`src/rtl/rv_pkg.sv`:
```
// rtl/rv_pkg.sv - shared register-file types and constants for the writeback path
//
// Purpose: architectural constants and the writeback request record used by
// rf_writeback and its LSU result FIFO.
//   XLEN      data width
//   NREG      architectural register count (x0 hardwired zero)
//   REG_AW    register index width
//   reg_idx_t register index
//   wb_req_t  {rd, data} writeback request
package rv_pkg;

    localparam int XLEN   = 32;
    localparam int NREG   = 32;
    localparam int REG_AW = 5;

    typedef logic [REG_AW-1:0] reg_idx_t;

    typedef struct packed {
        reg_idx_t        rd;
        logic [XLEN-1:0] data;
    } wb_req_t;

endpackage

```
`src/rtl/wb_fifo.sv`:
```
// rtl/wb_fifo.sv - synchronous FIFO of writeback requests for LSU load results
//
// Purpose: holds LSU load results until the write port is free.
// Ports:
//   clk, rst_n  clock, asynchronous active-low reset (pointers/count only)
//   push        write push_data (ignored while full)
//   push_data   request to enqueue
//   pop         drop the head entry (ignored while empty)
//   head        oldest entry, valid while !empty
//   full        DEPTH entries held
//   empty       no entries held
//   count       number of entries held
module wb_fifo
    import rv_pkg::*;
#(
    parameter int DEPTH = 2
) (
    input  logic                     clk,
    input  logic                     rst_n,
    input  logic                     push,
    input  wb_req_t                  push_data,
    input  logic                     pop,
    output wb_req_t                  head,
    output logic                     full,
    output logic                     empty,
    output logic [$clog2(DEPTH):0]   count
);

    localparam int PW = $clog2(DEPTH);
    localparam int CW = PW + 1;

    wb_req_t         mem [DEPTH];
    logic [PW-1:0]   wr_ptr;
    logic [PW-1:0]   rd_ptr;
    logic            do_push;
    logic            do_pop;

    assign full    = (count == CW'(DEPTH));
    assign empty   = (count == '0);
    assign do_push = push && !full;
    assign do_pop  = pop && !empty;
    assign head    = mem[rd_ptr];

    // Storage needs no reset: entries are only read while counted as valid.
    always_ff @(posedge clk) begin
        if (do_push) begin
            mem[wr_ptr] <= push_data;
        end
    end

    // DEPTH is a power of two, so the pointers wrap by natural overflow.
    always_ff @(posedge clk or negedge rst_n) begin
        if (!rst_n) begin
            wr_ptr <= '0;
            rd_ptr <= '0;
            count  <= '0;
        end else begin
            if (do_push) begin
                wr_ptr <= wr_ptr + PW'(1);
            end
            if (do_pop) begin
                rd_ptr <= rd_ptr + PW'(1);
            end
            case ({do_push, do_pop})
                2'b10:   count <= count + CW'(1);
                2'b01:   count <= count - CW'(1);
                default: count <= count;
            endcase
        end
    end

endmodule

```
`src/rtl/rf_writeback.sv`:
```
// rtl/rf_writeback.sv - register-file write port arbiter, load scoreboard and operand bypass
//
// Purpose: sole driver of the regfile we3/wa3/wd3 port. ALU results win the
// port; queued LSU load data is written when the ALU is idle. A busy vector
// tracks registers with loads in flight so decode can stall.
// Build option: define WB_BYPASS_EN to forward the registered write to the
// EX operands; without it operands pass straight through and stall also
// covers a source matching the pending write.
// Ports:
//   clk, rst_n                   clock, asynchronous active-low reset
//   alu_valid/alu_rd/alu_data    ALU result (never back-pressured)
//   ld_issue/ld_rd               load issue, marks ld_rd busy
//   lsu_valid/lsu_ready/lsu_rd/lsu_data  LSU load result handshake
//   rf_we/rf_wa/rf_wd            registered regfile write port
//   chk_ra1/chk_ra2/chk_rd       decode operand/destination indices
//   stall                        decode hazard stall
//   busy                         scoreboard vector
//   rf_rd1/rf_rd2                regfile read data
//   byp_rd1/byp_rd2              operands to EX
module rf_writeback
    import rv_pkg::*;
#(
    parameter int LSU_DEPTH = 2
) (
    input  logic              clk,
    input  logic              rst_n,
    input  logic              alu_valid,
    input  logic [REG_AW-1:0] alu_rd,
    input  logic [XLEN-1:0]   alu_data,
    input  logic              ld_issue,
    input  logic [REG_AW-1:0] ld_rd,
    input  logic              lsu_valid,
    output logic              lsu_ready,
    input  logic [REG_AW-1:0] lsu_rd,
    input  logic [XLEN-1:0]   lsu_data,
    output logic              rf_we,
    output logic [REG_AW-1:0] rf_wa,
    output logic [XLEN-1:0]   rf_wd,
    input  logic [REG_AW-1:0] chk_ra1,
    input  logic [REG_AW-1:0] chk_ra2,
    input  logic [REG_AW-1:0] chk_rd,
    output logic              stall,
    output logic [NREG-1:0]   busy,
    input  logic [XLEN-1:0]   rf_rd1,
    input  logic [XLEN-1:0]   rf_rd2,
    output logic [XLEN-1:0]   byp_rd1,
    output logic [XLEN-1:0]   byp_rd2
);

    // Occupancy is kept for debug visibility; full/empty drive the control.
    logic [$clog2(LSU_DEPTH):0] fifo_level_unused;
    logic                       fifo_full;
    logic                       fifo_empty;
    wb_req_t                    fifo_head;
    wb_req_t                    fifo_in;
    logic                       fifo_push;
    logic                       fifo_pop;

    logic                       ready_en;
    logic                       alu_win;
    logic [NREG-1:0]            busy_set;
    logic [NREG-1:0]            busy_clr;
    logic                       sb_hit;
    logic                       fwd1;
    logic                       fwd2;

    // lsu_ready stays low through reset and the cycle of release.
    always_ff @(posedge clk or negedge rst_n) begin
        if (!rst_n) begin
            ready_en <= 1'b0;
        end else begin
            ready_en <= 1'b1;
        end
    end

    assign lsu_ready = ready_en && !fifo_full;
    assign fifo_push = lsu_valid && lsu_ready;
    assign fifo_in   = '{rd: lsu_rd, data: lsu_data};

    // An ALU write to x0 does not claim the port, so the FIFO may drain then.
    assign alu_win  = alu_valid && (alu_rd != '0);
    assign fifo_pop = !alu_win && !fifo_empty;

    wb_fifo #(
        .DEPTH (LSU_DEPTH)
    ) u_lsu_fifo (
        .clk       (clk),
        .rst_n     (rst_n),
        .push      (fifo_push),
        .push_data (fifo_in),
        .pop       (fifo_pop),
        .head      (fifo_head),
        .full      (fifo_full),
        .empty     (fifo_empty),
        .count     (fifo_level_unused)
    );

    // Write port register. A popped x0 load still leaves the FIFO but emits no write.
    always_ff @(posedge clk or negedge rst_n) begin
        if (!rst_n) begin
            rf_we <= 1'b0;
            rf_wa <= '0;
            rf_wd <= '0;
        end else if (alu_win) begin
            rf_we <= 1'b1;
            rf_wa <= alu_rd;
            rf_wd <= alu_data;
        end else if (!fifo_empty) begin
            rf_we <= (fifo_head.rd != '0);
            rf_wa <= fifo_head.rd;
            rf_wd <= fifo_head.data;
        end else begin
            rf_we <= 1'b0;
        end
    end

    always_comb begin
        busy_set = '0;
        busy_clr = '0;
        if (ld_issue && (ld_rd != '0)) begin
            busy_set[ld_rd] = 1'b1;
        end
        if (fifo_pop && (fifo_head.rd != '0)) begin
            busy_clr[fifo_head.rd] = 1'b1;
        end
    end

    // Set is applied after clear so a same-edge issue to the popped rd stays busy.
    always_ff @(posedge clk or negedge rst_n) begin
        if (!rst_n) begin
            busy <= '0;
        end else begin
            busy <= (busy & ~busy_clr) | busy_set;
        end
    end

    assign sb_hit = busy[chk_ra1] | busy[chk_ra2] | busy[chk_rd];
    assign fwd1   = rf_we && (rf_wa == chk_ra1) && (chk_ra1 != '0);
    assign fwd2   = rf_we && (rf_wa == chk_ra2) && (chk_ra2 != '0);

`ifdef WB_BYPASS_EN
    assign byp_rd1 = fwd1 ? rf_wd : rf_rd1;
    assign byp_rd2 = fwd2 ? rf_wd : rf_rd2;
    assign stall   = sb_hit;
`else
    // No forwarding path: a source matching the uncommitted write must wait a cycle.
    assign byp_rd1 = rf_rd1;
    assign byp_rd2 = rf_rd2;
    assign stall   = sb_hit | fwd1 | fwd2;
`endif

endmodule

```
`config.mk`:
```
export PLATFORM = ihp-sg13g2
export DESIGN_NAME = rf_writeback
export DESIGN_NICKNAME = d
export VERILOG_FILES = /design/src/rtl/rv_pkg.sv /design/src/rtl/wb_fifo.sv /design/src/rtl/rf_writeback.sv
export SDC_FILE = /design/constraint.sdc
export NUM_CORES = 1
export LEC_CHECK = 0
export ABC_AREA = 1
export BUFFER_PORTS_ARGS = -buffer_cell sg13g2_buf_4
export CAP_MARGIN = 30
export CORE_UTILIZATION = 35
export DETAILED_ROUTE_END_ITERATION = 6
export MAX_ROUTING_LAYER = Metal4
export PLACE_DENSITY = 0.66
export SLEW_MARGIN = 40
export SYNTH_ARGS = -nofsm -noshare
export SYNTH_HDL_FRONTEND = slang
export SYNTH_SLANG_ARGS = --single-unit
```
`constraint.sdc`:
```
create_clock -name clk -period 3.27 [get_ports clk]
set_clock_uncertainty 0.2 [all_clocks]
set_input_delay 0.8175 -clock clk [delete_from_list [all_inputs] [get_ports clk]]
set_output_delay 0.8175 -clock clk [all_outputs]
set_load 0.005 [all_outputs]
```
==> results.md, run 1 <==
* Outcome: finished, violations left
* Violated checks: fanout limit
* Post-synth cell types at 31
* Pre-Repair DR Iteration Count at 4
* Yosys reg bits at 148
* Tot GR Track Use at between 10% and 20%
* Iteration-0 DRC Markers at 415
* Ys flop type: dfrbpq_1
* Routed wire length per instance at 26.97 um
* PD cells at 430.2 mW/mm^2
* Max-fanout violation count at 1
* Final setup violation count at 0
* Worst-Skew Late Latency at 370 ps
* Final worst slack at 342.3 ps
* Synth Instances at between 1,000 and 1,500
* Syn-to-layout area delta at 26.82%
* Worst Setup Slack post-DPL at 344.0 ps
* CTS root buf: buf_8
* Antenna violations before repair at 0
* Htree depth at 5
* Data arrival, critical path at 1910 ps
* Vias/cell at 5.685
* Bufs on Longest Clock Path at 3
* Initial Util at 35.54%
* Reg2Reg Launch Point: u_lsu_fifo.rd_ptr$_DFFE_PN0P_
* Hold buffers post-CTS at 0
* Clock-pin slew on the worst setup and hold paths at about 20 ps
* Min-delay worst type: reg -> reg
* Critical Path, Cell by Cell: buf_4 > buf_1 > buf_1 > nand3_1 > and2_1 > nand2_1 > nand2_1 > nand2_1 > nand3_1 > nand2_1 > nor2b_1 > nand2_1 > buf_4
* Clock share of power at 25.8%
* F_max at between 0.3 and 0.4 GHz
* Setup TNS at 0 ps
* Metal4 WL at 834 um
* Routed WL at 35.76 mm
* Int Power at 5.969 mW
* Clock buffer count from CTS at 49
* Pin count of the biggest net entering global routing at 17
* Post-CTS Setup Inserts at 0
* Pins Over Slew Limit at 0
* Switching part of the total at 26.74%
* Die ar. at 0.05837 mm^2
* Sequential share of power at 48.1%
* Die Y at 241.6 um
* Leading area contributor after synthesis: dfrbpq_1
* First-pass GRT wire length at between 50 and 60 mm
* Die W at between 200 and 250 um
* CP Class: in -> out
* Placer Congestion at 0.6955
* Pleak at 1569 nW
* Most frequent CP cell: nand2_1
* Max incr delay on CP at approximately 200 ps
* GRT Residual Overflow at 0
* Core ar. at 0.04203 mm^2
* Min-delay src: u_lsu_fifo.mem[0][24]$_DFFE_PP_
* Net Switching at 2.180 mW
* Worst vdd ir at 23,380 uV
* CTS tree: done
* Relative slew margins at a little over four fifths
* Critical Path Fanout Max at 8
* Post-layout net count at between 1,000 and 1,500
* Synth warnings at 1
* Metal3 WL at approximately 17 mm
* CP bufs+invs at 4
* Top Ports at 299
* Worst Path Required at 2250 ps
* I/O Buffers at 169
* Cts repair resizes at 0
* Mapped Avg Cell Area at 13.93 um^2
* CTS Sinks at 148
* Hold Slack at 83.20 ps
* Diodes inserted at 0
* # rows at 54
* Sequential share of the synthesized area at between 40% and 50%
* Metal2 WL at 17.80 mm
* DPL Wire Length at 28.59 mm
* Non-Filler Instances at 1,326
* Final worst path period need at between 2000 and 3000 ps
* CP startpoint kind: input pin
* Drc violations at 0
* Top cells by count, synth: 235 x nand2_1, 158 x o21ai_1, 148 x dfrbpq_1
* CP startpoint: chk_ra1[2]
* Crit end category: output port
* Most numerous cell in the Yosys netlist: nand2_1
* Combinational power share at 26.1%
* Mapped cell area at 0.01494 mm^2
* Max-cap violations at 0
* Top-area cell type share of the netlist area at 48.54%
* Share of layout cells above drive strength 1 at 18.02%
* Number of tapcells at 0
* Total Power at 8.150 mW
* Crit share post-route at 89.53%
* Slew @ Worst Pin at about 410 ps
* Delay-heaviest family, CP: simple AND/OR/NAND/NOR gates
* RSZ-0062 raised after global routing: false
* Via count at 7,538
* Placed cells at 1,265
* Final Hold Fails at 0
* Remaining antenna violation count at 0
* Vias in the first global route at about 7,800
* Largest cells by area after synthesis: dfrbpq_1 49%, nand2_1 11%, o21ai_1 9.6%, inv_1 4.9%, buf_1 4.4%
* CP max stage cell: buf_1
## cell families (layout without fill, tap and decap cells)
group           after synthesis  in the layout  share of synthesized area [%]
compound gates              227            227                          14.23
flops                       148            148                          48.54
xor+xnor                      9              9                         0.8746
mux                          14             14                          1.701
other cells                   2             76                        0.09718
simple gates                412            412                          22.23
buf+inv                     260            440                          12.33
## area by class of cell
| type | count | area (um^2) |
|---|---|---|
| fill | 2551 | 23090 |
| sequential | 148 | 7250 |
| multi-input combinational | 662 | 5831 |
| timing repair buffer | 240 | 2970 |
| clock buffer | 49 | 1504 |
| inverter | 139 | 771.1 |
| tie | 76 | 551.6 |
| clock inverter | 12 | 65.32 |
## tightest hold or removal path: stages, from the launching register on
cell and delay (ps):
dfrbpq_1 170, nand2_1 40, o21ai_1 40
## flip-flops by register name, indices dropped and copies added, names as in the netlist
name and cells:
rf_wa 5, u_lsu_fifo.wr_ptr 1, u_lsu_fifo.rd_ptr 1, ready_en 1, busy 31, u_lsu_fifo.mem 74
rf_we 1, u_lsu_fifo.count 2, rf_wd 32
## through the flow
stage	instance area (um^2)	utilization, %
2_1_floorplan	15480	-
3_3_place_gp	17370	41.34
3_5_place_dp	17370	41.34
4_1_cts	18940	45.07
5_1_grt	18940	45.07
6_report	18940	45.07
## worst paths after layout
path,to,slack [ps],cells after the start
worst max-delay path,stall,340,13
worst min-delay path,u_lsu_fifo.mem[0][24]$_DFFE_PP_,80,2
worst max register to register,busy[15]$_DFF_PN0_,1400,11
worst min register to register,u_lsu_fifo.mem[0][24]$_DFFE_PP_,80,2
max in group asynchronous,rf_wd[13]$_DFFE_PN0P_,1670,4
min in group asynchronous,busy[14]$_DFF_PN0_,470,1
## routing by layer
metal	global-route usage, %	share of wire (%)
Metal2	18.84	50
Metal3	13.99	48
Metal4	0.007487	2.3
Metal5	-	0
## cells in the final DEF, fill, tap and decap left out, drive strengths merged
cell type and count:
a21o 1, a21oi 33, a22oi 35, and2 1
buf 289, dfrbpq 148, inv 151, mux2 14
nand2 241, nand2b 10, nand3 72, nand4 9
nor2 37, nor2b 23, nor3 19, o21ai 158
tiehi 75, tielo 1, xnor2 4, xor2 5
## power groups by stage
stage	registers, mW	clock network (mW)	logic (mW)
after floorplan	3.78	0	1.29
after global placement	3.93	0	2.10
after detailed placement	3.94	0	2.13
after CTS	3.93	2.13	2.14
after global routing	4.00	2.22	2.36
final	3.92	2.11	2.13
Power figures use the tool's default switching activity.
==> run 2, diff against run 1 <==
--- a/config.mk
+++ b/config.mk
@@ -8,6 +8,7 @@
 export ABC_AREA = 1
 export BUFFER_PORTS_ARGS = -buffer_cell sg13g2_buf_4
 export CAP_MARGIN = 30
+export CORE_ASPECT_RATIO = 0.7
 export CORE_UTILIZATION = 35
 export DETAILED_ROUTE_END_ITERATION = 6
 export MAX_ROUTING_LAYER = Metal4
==> results.md, run 2 (synthesis results as in run 1) <==
* Outcome: finished, violations left
* Violated checks: fanout limit
* Remaining antenna violation count at 0 (unchanged)
* Placer Congestion at 0.6895 (-0.86%)
* Post-CTS Setup Inserts at 0 (unchanged)
* Pleak at 1557 nW (-0.74%)
* Min-delay worst type: reg -> reg
* Sequential share of power at 48.0% (about the same)
* Metal4 WL at 803 um (-3.7%)
* Combinational power share at 26.0% (about the same)
* Vias/cell at 5.735 (+0.89%)
* Final setup violation count at 0 (unchanged)
* Routed WL at 36.40 mm (+1.8%)
* Cts repair resizes at 0 (unchanged)
* CTS Sinks at 148 (unchanged)
* CP Class: in -> out
* First-pass GRT wire length at 54.93 mm (+2.0%)
* Die Y at 207.8 um (-14%)
* I/O Buffers at 169 (unchanged)
* Largest regs: u_lsu_fifo.mem (74), rf_wd (32), busy (31)
* Post-layout net count at 1,479 (unchanged)
* RR Endpoint: rf_wd[20]$_DFFE_PN0P_
* Core ar. at 0.04189 mm^2 (-0.35%)
* Switching part of the total at 26.86% (+0.11 points)
* Iteration-0 DRC Markers at 416 (+0.24%)
* PD cells at 430.9 mW/mm^2 (+0.16%)
* Clock-pin slew on the worst setup and hold paths at 20 ps (about the same)
* Htree depth at 5 (unchanged)
* CP startpoint kind: input pin
* Worst vdd ir at 6022 uV (-74%)
* Final Hold Fails at 0 (unchanged)
* Number of tapcells at 0 (unchanged)
* Pre-Repair DR Iteration Count at 4 (unchanged)
* Die ar. at 0.05860 mm^2 (+0.40%)
* Clock buffer count from CTS at 49 (unchanged)
* Worst-Skew Late Latency at 370 ps (about the same)
* Syn-to-layout area delta at 26.81% (about the same)
* Int Power at 5.969 mW (about the same)
* FF-to-FF setup slack at 1490 ps (+90 ps)
* Max reg flops at 74 (unchanged)
* Slew @ Worst Pin at 380.1 ps (-33.77 ps)
* Antenna violations before repair at 0 (unchanged)
* Commonest non-fill, non-tap cell in the layout: nand2_1
* Critical Path Fanout Max at 8 (unchanged)
* Pin count of the biggest net entering global routing at 17 (unchanged)
* Metal3 WL at 17.65 mm (+3.1%)
* Final worst path period need at 2875 ps (-52.26 ps)
* Reg2reg path depth at 8 (-3)
* Via count at 7,605 (+0.89%)
* Reg2Reg Launch Point: u_lsu_fifo.rd_ptr$_DFFE_PN0P_
* DPL Wire Length at 29.35 mm (+2.7%)
* Uppermost layer routed: Metal4
* Filler cells at 2,537 (-0.55%)
* Max-cap violations at 0 (unchanged)
* Reg with most FFs: u_lsu_fifo.mem
* Capture point of the worst path: stall
* Non-Filler Instances at 1,326 (unchanged)
* RSZ-0062 raised after global routing: false
* Data arrival, critical path at 1860 ps (-50 ps)
* Hold buffers post-CTS at 0 (unchanged)
* Routed wire length per instance at 27.45 um (+1.8%)
* Net Switching at 2.192 mW (+0.56%)
* Share of layout cells above drive strength 1 at 17.95% (-0.075 points)
* GRT Residual Overflow at 0 (unchanged)
* CTS root buf: buf_8
* Setup TNS at 0 ps (unchanged)
* CTS tree: done
* Clock share of power at 26.0% (+0.2 points)
* Drc violations at 0 (unchanged)
* Most frequent cells in the layout: 235 x nand2_1, 169 x buf_4, 158 x o21ai_1
* F_max at 0.3478 GHz (+1.8%)
* # rows at 45 (-17%)
* Placed cells at 1,265 (unchanged)
* Pins Over Slew Limit at 0 (unchanged)
* Bufs on Longest Clock Path at 3 (unchanged)
* Crit end category: output port
* Crit share post-route at 87.93% (-1.6 points)
* Diodes inserted at 0 (unchanged)
* Relative slew margins at 84.84% (+1.3 points)
* Vias in the first global route at 8,008 (+3.1%)
* Tot GR Track Use at 11.31% (+0.10 points)
* Metal2 WL at 17.95 mm (+0.84%)
* CP startpoint: chk_ra1[2]
* Initial Util at 35.66% (+0.12 points)
* Die W at 281.9 um (+17%)
* Top Ports at 299 (unchanged)
* Worst Path Required at 2250 ps (about the same)
* Max-fanout violation count at 1 (unchanged)
## run 2: routing by layer
metal	GRT usage, %	vias to the layer above
Metal5	-	-
Metal2	18.50	3499
Metal3	14.39	166
Metal1	-	3940
Metal4	0.04542	0
## run 2: stage by stage
stage	area (um^2)	total power [mW]	setup WS, ps	hold WS, ps	util [%]
after global placement	17370	6.028	436.0	76.43	41.48
after global routing	18940	8.582	304.5	99.36	45.22
after CTS	18940	8.199	410.0	87.50	45.22
final	18940	8.162	394.6	86.07	45.22
after detailed placement	17370	6.056	411.9	79.54	41.48
after floorplan	15480	5.068	741.0	65.21	-
## run 2: worst min path at each step
stage,from,endpoint,slack (ps),cells past startpoint
final,u_lsu_fifo.mem[0][16]$_DFFE_PP_,u_lsu_fifo.mem[0][16]$_DFFE_PP_,90,2
after global routing,u_lsu_fifo.mem[0][31]$_DFFE_PP_,u_lsu_fifo.mem[0][31]$_DFFE_PP_,100,2
after CTS,u_lsu_fifo.mem[0][13]$_DFFE_PP_,u_lsu_fifo.mem[0][13]$_DFFE_PP_,90,2
after detailed placement,u_lsu_fifo.mem[0][13]$_DFFE_PP_,u_lsu_fifo.mem[0][13]$_DFFE_PP_,80,2
after global placement,u_lsu_fifo.mem[0][4]$_DFFE_PP_,u_lsu_fifo.mem[0][4]$_DFFE_PP_,80,2
after floorplan,u_lsu_fifo.mem[1][32]$_DFFE_PP_,u_lsu_fifo.mem[1][32]$_DFFE_PP_,70,2
## run 2: area by class of cell
cell class | count | area [um^2] | area share, %
multi-input combinational | 662 | 5831 | 30.79
clock buffer | 49 | 1504 | 7.941
sequential | 148 | 7250 | 38.28
inverter | 139 | 771.1 | 4.071
tie | 76 | 551.6 | 2.912
timing repair buffer | 240 | 2968 | 15.67
clock inverter | 12 | 65.32 | 0.3448
## run 2: worst max-delay path, stage by stage
cell,delay [ps]
buf_4,90
buf_1,160
buf_1,170
nand3_1,110
and2_1,90
nand2_1,40
nand2_1,60
nand2_1,40
nand3_1,80
nand2_1,50
nor2b_1,30
nand2_1,40
buf_4,80
## run 2: power by group through the flow
stage | clock network, mW | registers [mW] | logic (mW)
global placement | 0 | 3.92 | 2.11
global route | 2.24 | 3.98 | 2.37
floorplan | 0 | 3.78 | 1.29
CTS | 2.15 | 3.92 | 2.14
detailed placement | 0 | 3.93 | 2.13
finish | 2.12 | 3.92 | 2.12
==> run 3, diff against run 2 <==
--- a/config.mk
+++ b/config.mk
@@ -9,10 +9,11 @@
 export BUFFER_PORTS_ARGS = -buffer_cell sg13g2_buf_4
 export CAP_MARGIN = 30
 export CORE_ASPECT_RATIO = 0.7
-export CORE_UTILIZATION = 35
+export CORE_UTILIZATION = 56
 export DETAILED_ROUTE_END_ITERATION = 6
 export MAX_ROUTING_LAYER = Metal4
-export PLACE_DENSITY = 0.66
+export PLACE_DENSITY = 0.95
+export REMOVE_ABC_BUFFERS = 1
 export SLEW_MARGIN = 40
 export SYNTH_ARGS = -nofsm -noshare
 export SYNTH_HDL_FRONTEND = slang
==> results.md, run 3 (synthesis results as in run 1) <==
* Fin util at 73.50% (+28 points)
* Pleak at 582.9 nW (-63%)
* Reg with most FFs: u_lsu_fifo.mem
* Violated checks: fanout limit
* Tot GR Track Use at 18.88% (+7.6 points)
* Most frequent CP cell: nand2_1
* CTS root buf: buf_8
* Metal4 WL at 1.885 mm (+130%)
* Drc violations at 0 (unchanged)
* Pre-Repair DR Iteration Count at 5 (+1)
* Pin count of the biggest net entering global routing at 17 (unchanged)
* Final worst path period need at 2868 ps (-7.031 ps)
* Vias in the first global route at 8,087 (+0.99%)
* # rows at 35 (-22%)
* Critical path depth at 13 (unchanged)
* Vias/cell at 6.044 (+5.4%)
* Most frequent cells in the layout: 235 x nand2_1, 169 x buf_4, 158 x o21ai_1
* Crit share post-route at 87.72% (-0.22 points)
* Commonest non-fill, non-tap cell in the layout: nand2_1
* Max-fanout violation count at 1 (unchanged)
* Share of layout cells above drive strength 1 at 18.01% (+0.062 points)
* Min-delay worst type: reg -> reg
* Syn-to-layout area delta at 26.87% (about the same)
* Hold buffers post-CTS at 0 (unchanged)
* Crit end category: output port
* Htree depth at 5 (unchanged)
* Clock share of power at 25.7% (-0.3 points)
* Slew @ Worst Pin at 392.5 ps (+12.36 ps)
* Initial Util at 57.94% (+22 points)
* Capture point of the worst path: stall
* Largest regs: u_lsu_fifo.mem (74), rf_wd (32), busy (31)
* Via count at 8,020 (+5.5%)
* CP Class: in -> out
* GRT Residual Overflow at 0 (unchanged)
* Net Switching at 2.225 mW (+1.5%)
* Max-cap violations at 0 (unchanged)
* First-pass GRT wire length at 60.80 mm (+11%)
* Filler cells at 1,120 (-56%)
* FF-to-FF setup slack at 1400 ps (-90 ps)
* F_max at 0.3486 GHz (+0.24%)
* Number of tapcells at 0 (unchanged)
* Die Y at 171.6 um (-17%)
* Worst-Skew Late Latency at 360 ps (about the same)
* Routed wire length per instance at 30.76 um (+12%)
* Post-layout net count at 1,480 (+0.068%)
* Data arrival, critical path at 1850 ps (about the same)
* Antenna violations before repair at 0 (unchanged)
* Final setup violation count at 0 (unchanged)
* Routed WL at 40.82 mm (+12%)
* Iteration-0 DRC Markers at 433 (+4.1%)
* CP max stage cell: buf_1
* Core ar. at 0.02578 mm^2 (-38%)
* CP bufs+invs at 4 (unchanged)
* Delay-heaviest family, CP: simple AND/OR/NAND/NOR gates
* Metal2 WL at 18.44 mm (+2.7%)
* CTS tree: done
* Setup TNS at 0 ps (unchanged)
* Critical Path Fanout Max at 8 (unchanged)
* Max reg flops at 74 (unchanged)
* CTS Sinks at 148 (unchanged)
* Post-CTS Setup Inserts at 0 (unchanged)
* DPL Wire Length at 31.80 mm (+8.3%)
* PD cells at 432.5 mW/mm^2 (+0.36%)
* Relative slew margins at 84.35% (-0.49 points)
* Max incr delay on CP at 190 ps (+20 ps)
* Hold Slack at 87.45 ps (+1.378 ps)
* Reg2Reg Launch Point: u_lsu_fifo.count[0]$_DFFE_PN0P_
* RR Endpoint: u_lsu_fifo.mem[1][34]$_DFFE_PP_
* Placer Congestion at 0.7149 (+3.7%)
* Combinational power share at 26.5% (+0.5 points)
* Worst Path Required at 2250 ps (about the same)
* Switching part of the total at 27.15% (+0.29 points)
* Bufs on Longest Clock Path at 3 (unchanged)
* RSZ-0062 raised after global routing: false
* Reg2reg path depth at 9 (+1)
* Clock buffer count from CTS at 49 (unchanged)
* Outcome: finished, violations left
* Uppermost layer routed: Metal4
* Remaining antenna violation count at 0 (unchanged)
* Pins Over Slew Limit at 0 (unchanged)
* CP startpoint kind: input pin
* CP startpoint: chk_rd[2]
* I/O Buffers at 169 (unchanged)
* Sequential share of power at 47.8% (-0.2 points)
* Register area at 0.007250 mm^2 (unchanged)
* Diodes inserted at 0 (unchanged)
* Critical Path, Cell by Cell: buf_4 > buf_1 > buf_1 > nand2_1 > nand3_1 > nand3_1 > nand2_1 > nand2_1 > nand3_1 > nand2_1 > nor2_1 > nand2_1 > buf_4
* Top Ports at 299 (unchanged)
* Die ar. at 0.03951 mm^2 (-33%)
* Final Hold Fails at 0 (unchanged)
* Die W at 230.2 um (-18%)
* Worst vdd ir at 6369 uV (+5.7%)
* Metal3 WL at 20.50 mm (+16%)
* Int Power at 5.970 mW (about the same)
* Multi-input gate area at 0.005831 mm^2 (unchanged)
* Clock-pin slew on the worst setup and hold paths at 30 ps (about the same)
* Cts repair resizes at 0 (unchanged)
[run 3: final cells by class]
class	instances	share of cell area (%)
Multi-Input combinational cell	662	30.77
Clock inverter	12	0.3447
Tie cell	76	2.910
Inverter	139	4.069
Timing Repair Buffer	241	15.71
Clock buffer	49	7.937
Sequential cell	148	38.26
[run 3: worst reg2reg max path: stages (launching register included)]
cell	delay [ps]
dfrbpq_1	210
inv_1	60
a21oi_1	170
nand2_2	150
inv_1	80
nand2_1	210
buf_1	200
buf_1	130
buf_1	160
o21ai_1	150
[run 3: worst min-delay path by stage]
stage	start	end	slack (ps)	cells after the start
floorplan	u_lsu_fifo.mem[1][32]$_DFFE_PP_	u_lsu_fifo.mem[1][32]$_DFFE_PP_	70	2
global placement	u_lsu_fifo.mem[0][24]$_DFFE_PP_	u_lsu_fifo.mem[0][24]$_DFFE_PP_	80	2
detailed placement	u_lsu_fifo.mem[0][24]$_DFFE_PP_	u_lsu_fifo.mem[0][24]$_DFFE_PP_	80	2
CTS	u_lsu_fifo.mem[0][28]$_DFFE_PP_	u_lsu_fifo.mem[0][28]$_DFFE_PP_	90	2
global route	u_lsu_fifo.mem[0][28]$_DFFE_PP_	u_lsu_fifo.mem[0][28]$_DFFE_PP_	100	2
finish	u_lsu_fifo.mem[0][4]$_DFFE_PP_	u_lsu_fifo.mem[0][4]$_DFFE_PP_	90	2
[run 3: power groups by stage]
stage	sequential, mW	clock [mW]	combinational (mW)
after detailed placement	3.92	0	2.11
final	3.92	2.11	2.17
after floorplan	3.83	0	1.12
after global placement	3.89	0	2.03
after global routing	3.98	2.20	2.39
after CTS	3.91	2.11	2.15
[run 3: per-layer routing]
metal,vias to the layer above,track usage [%]
Metal1,3948,-
Metal2,3694,29.43
Metal3,378,25.02
Metal4,0,0.5037
Metal5,-,-
[run 3: per-stage QoR]
stage | total power [mW] | instance area [um^2] | setup slack [ps] | std cells
global placement | 5.928 | 17380 | 450.9 | 1266
floorplan | 4.945 | 14400 | 750.3 | 1025
CTS | 8.174 | 18950 | 422.4 | 1327
detailed placement | 6.030 | 17380 | 422.3 | 1266
global route | 8.567 | 18950 | 291.9 | 1327
finish | 8.196 | 18950 | 401.6 | 1327
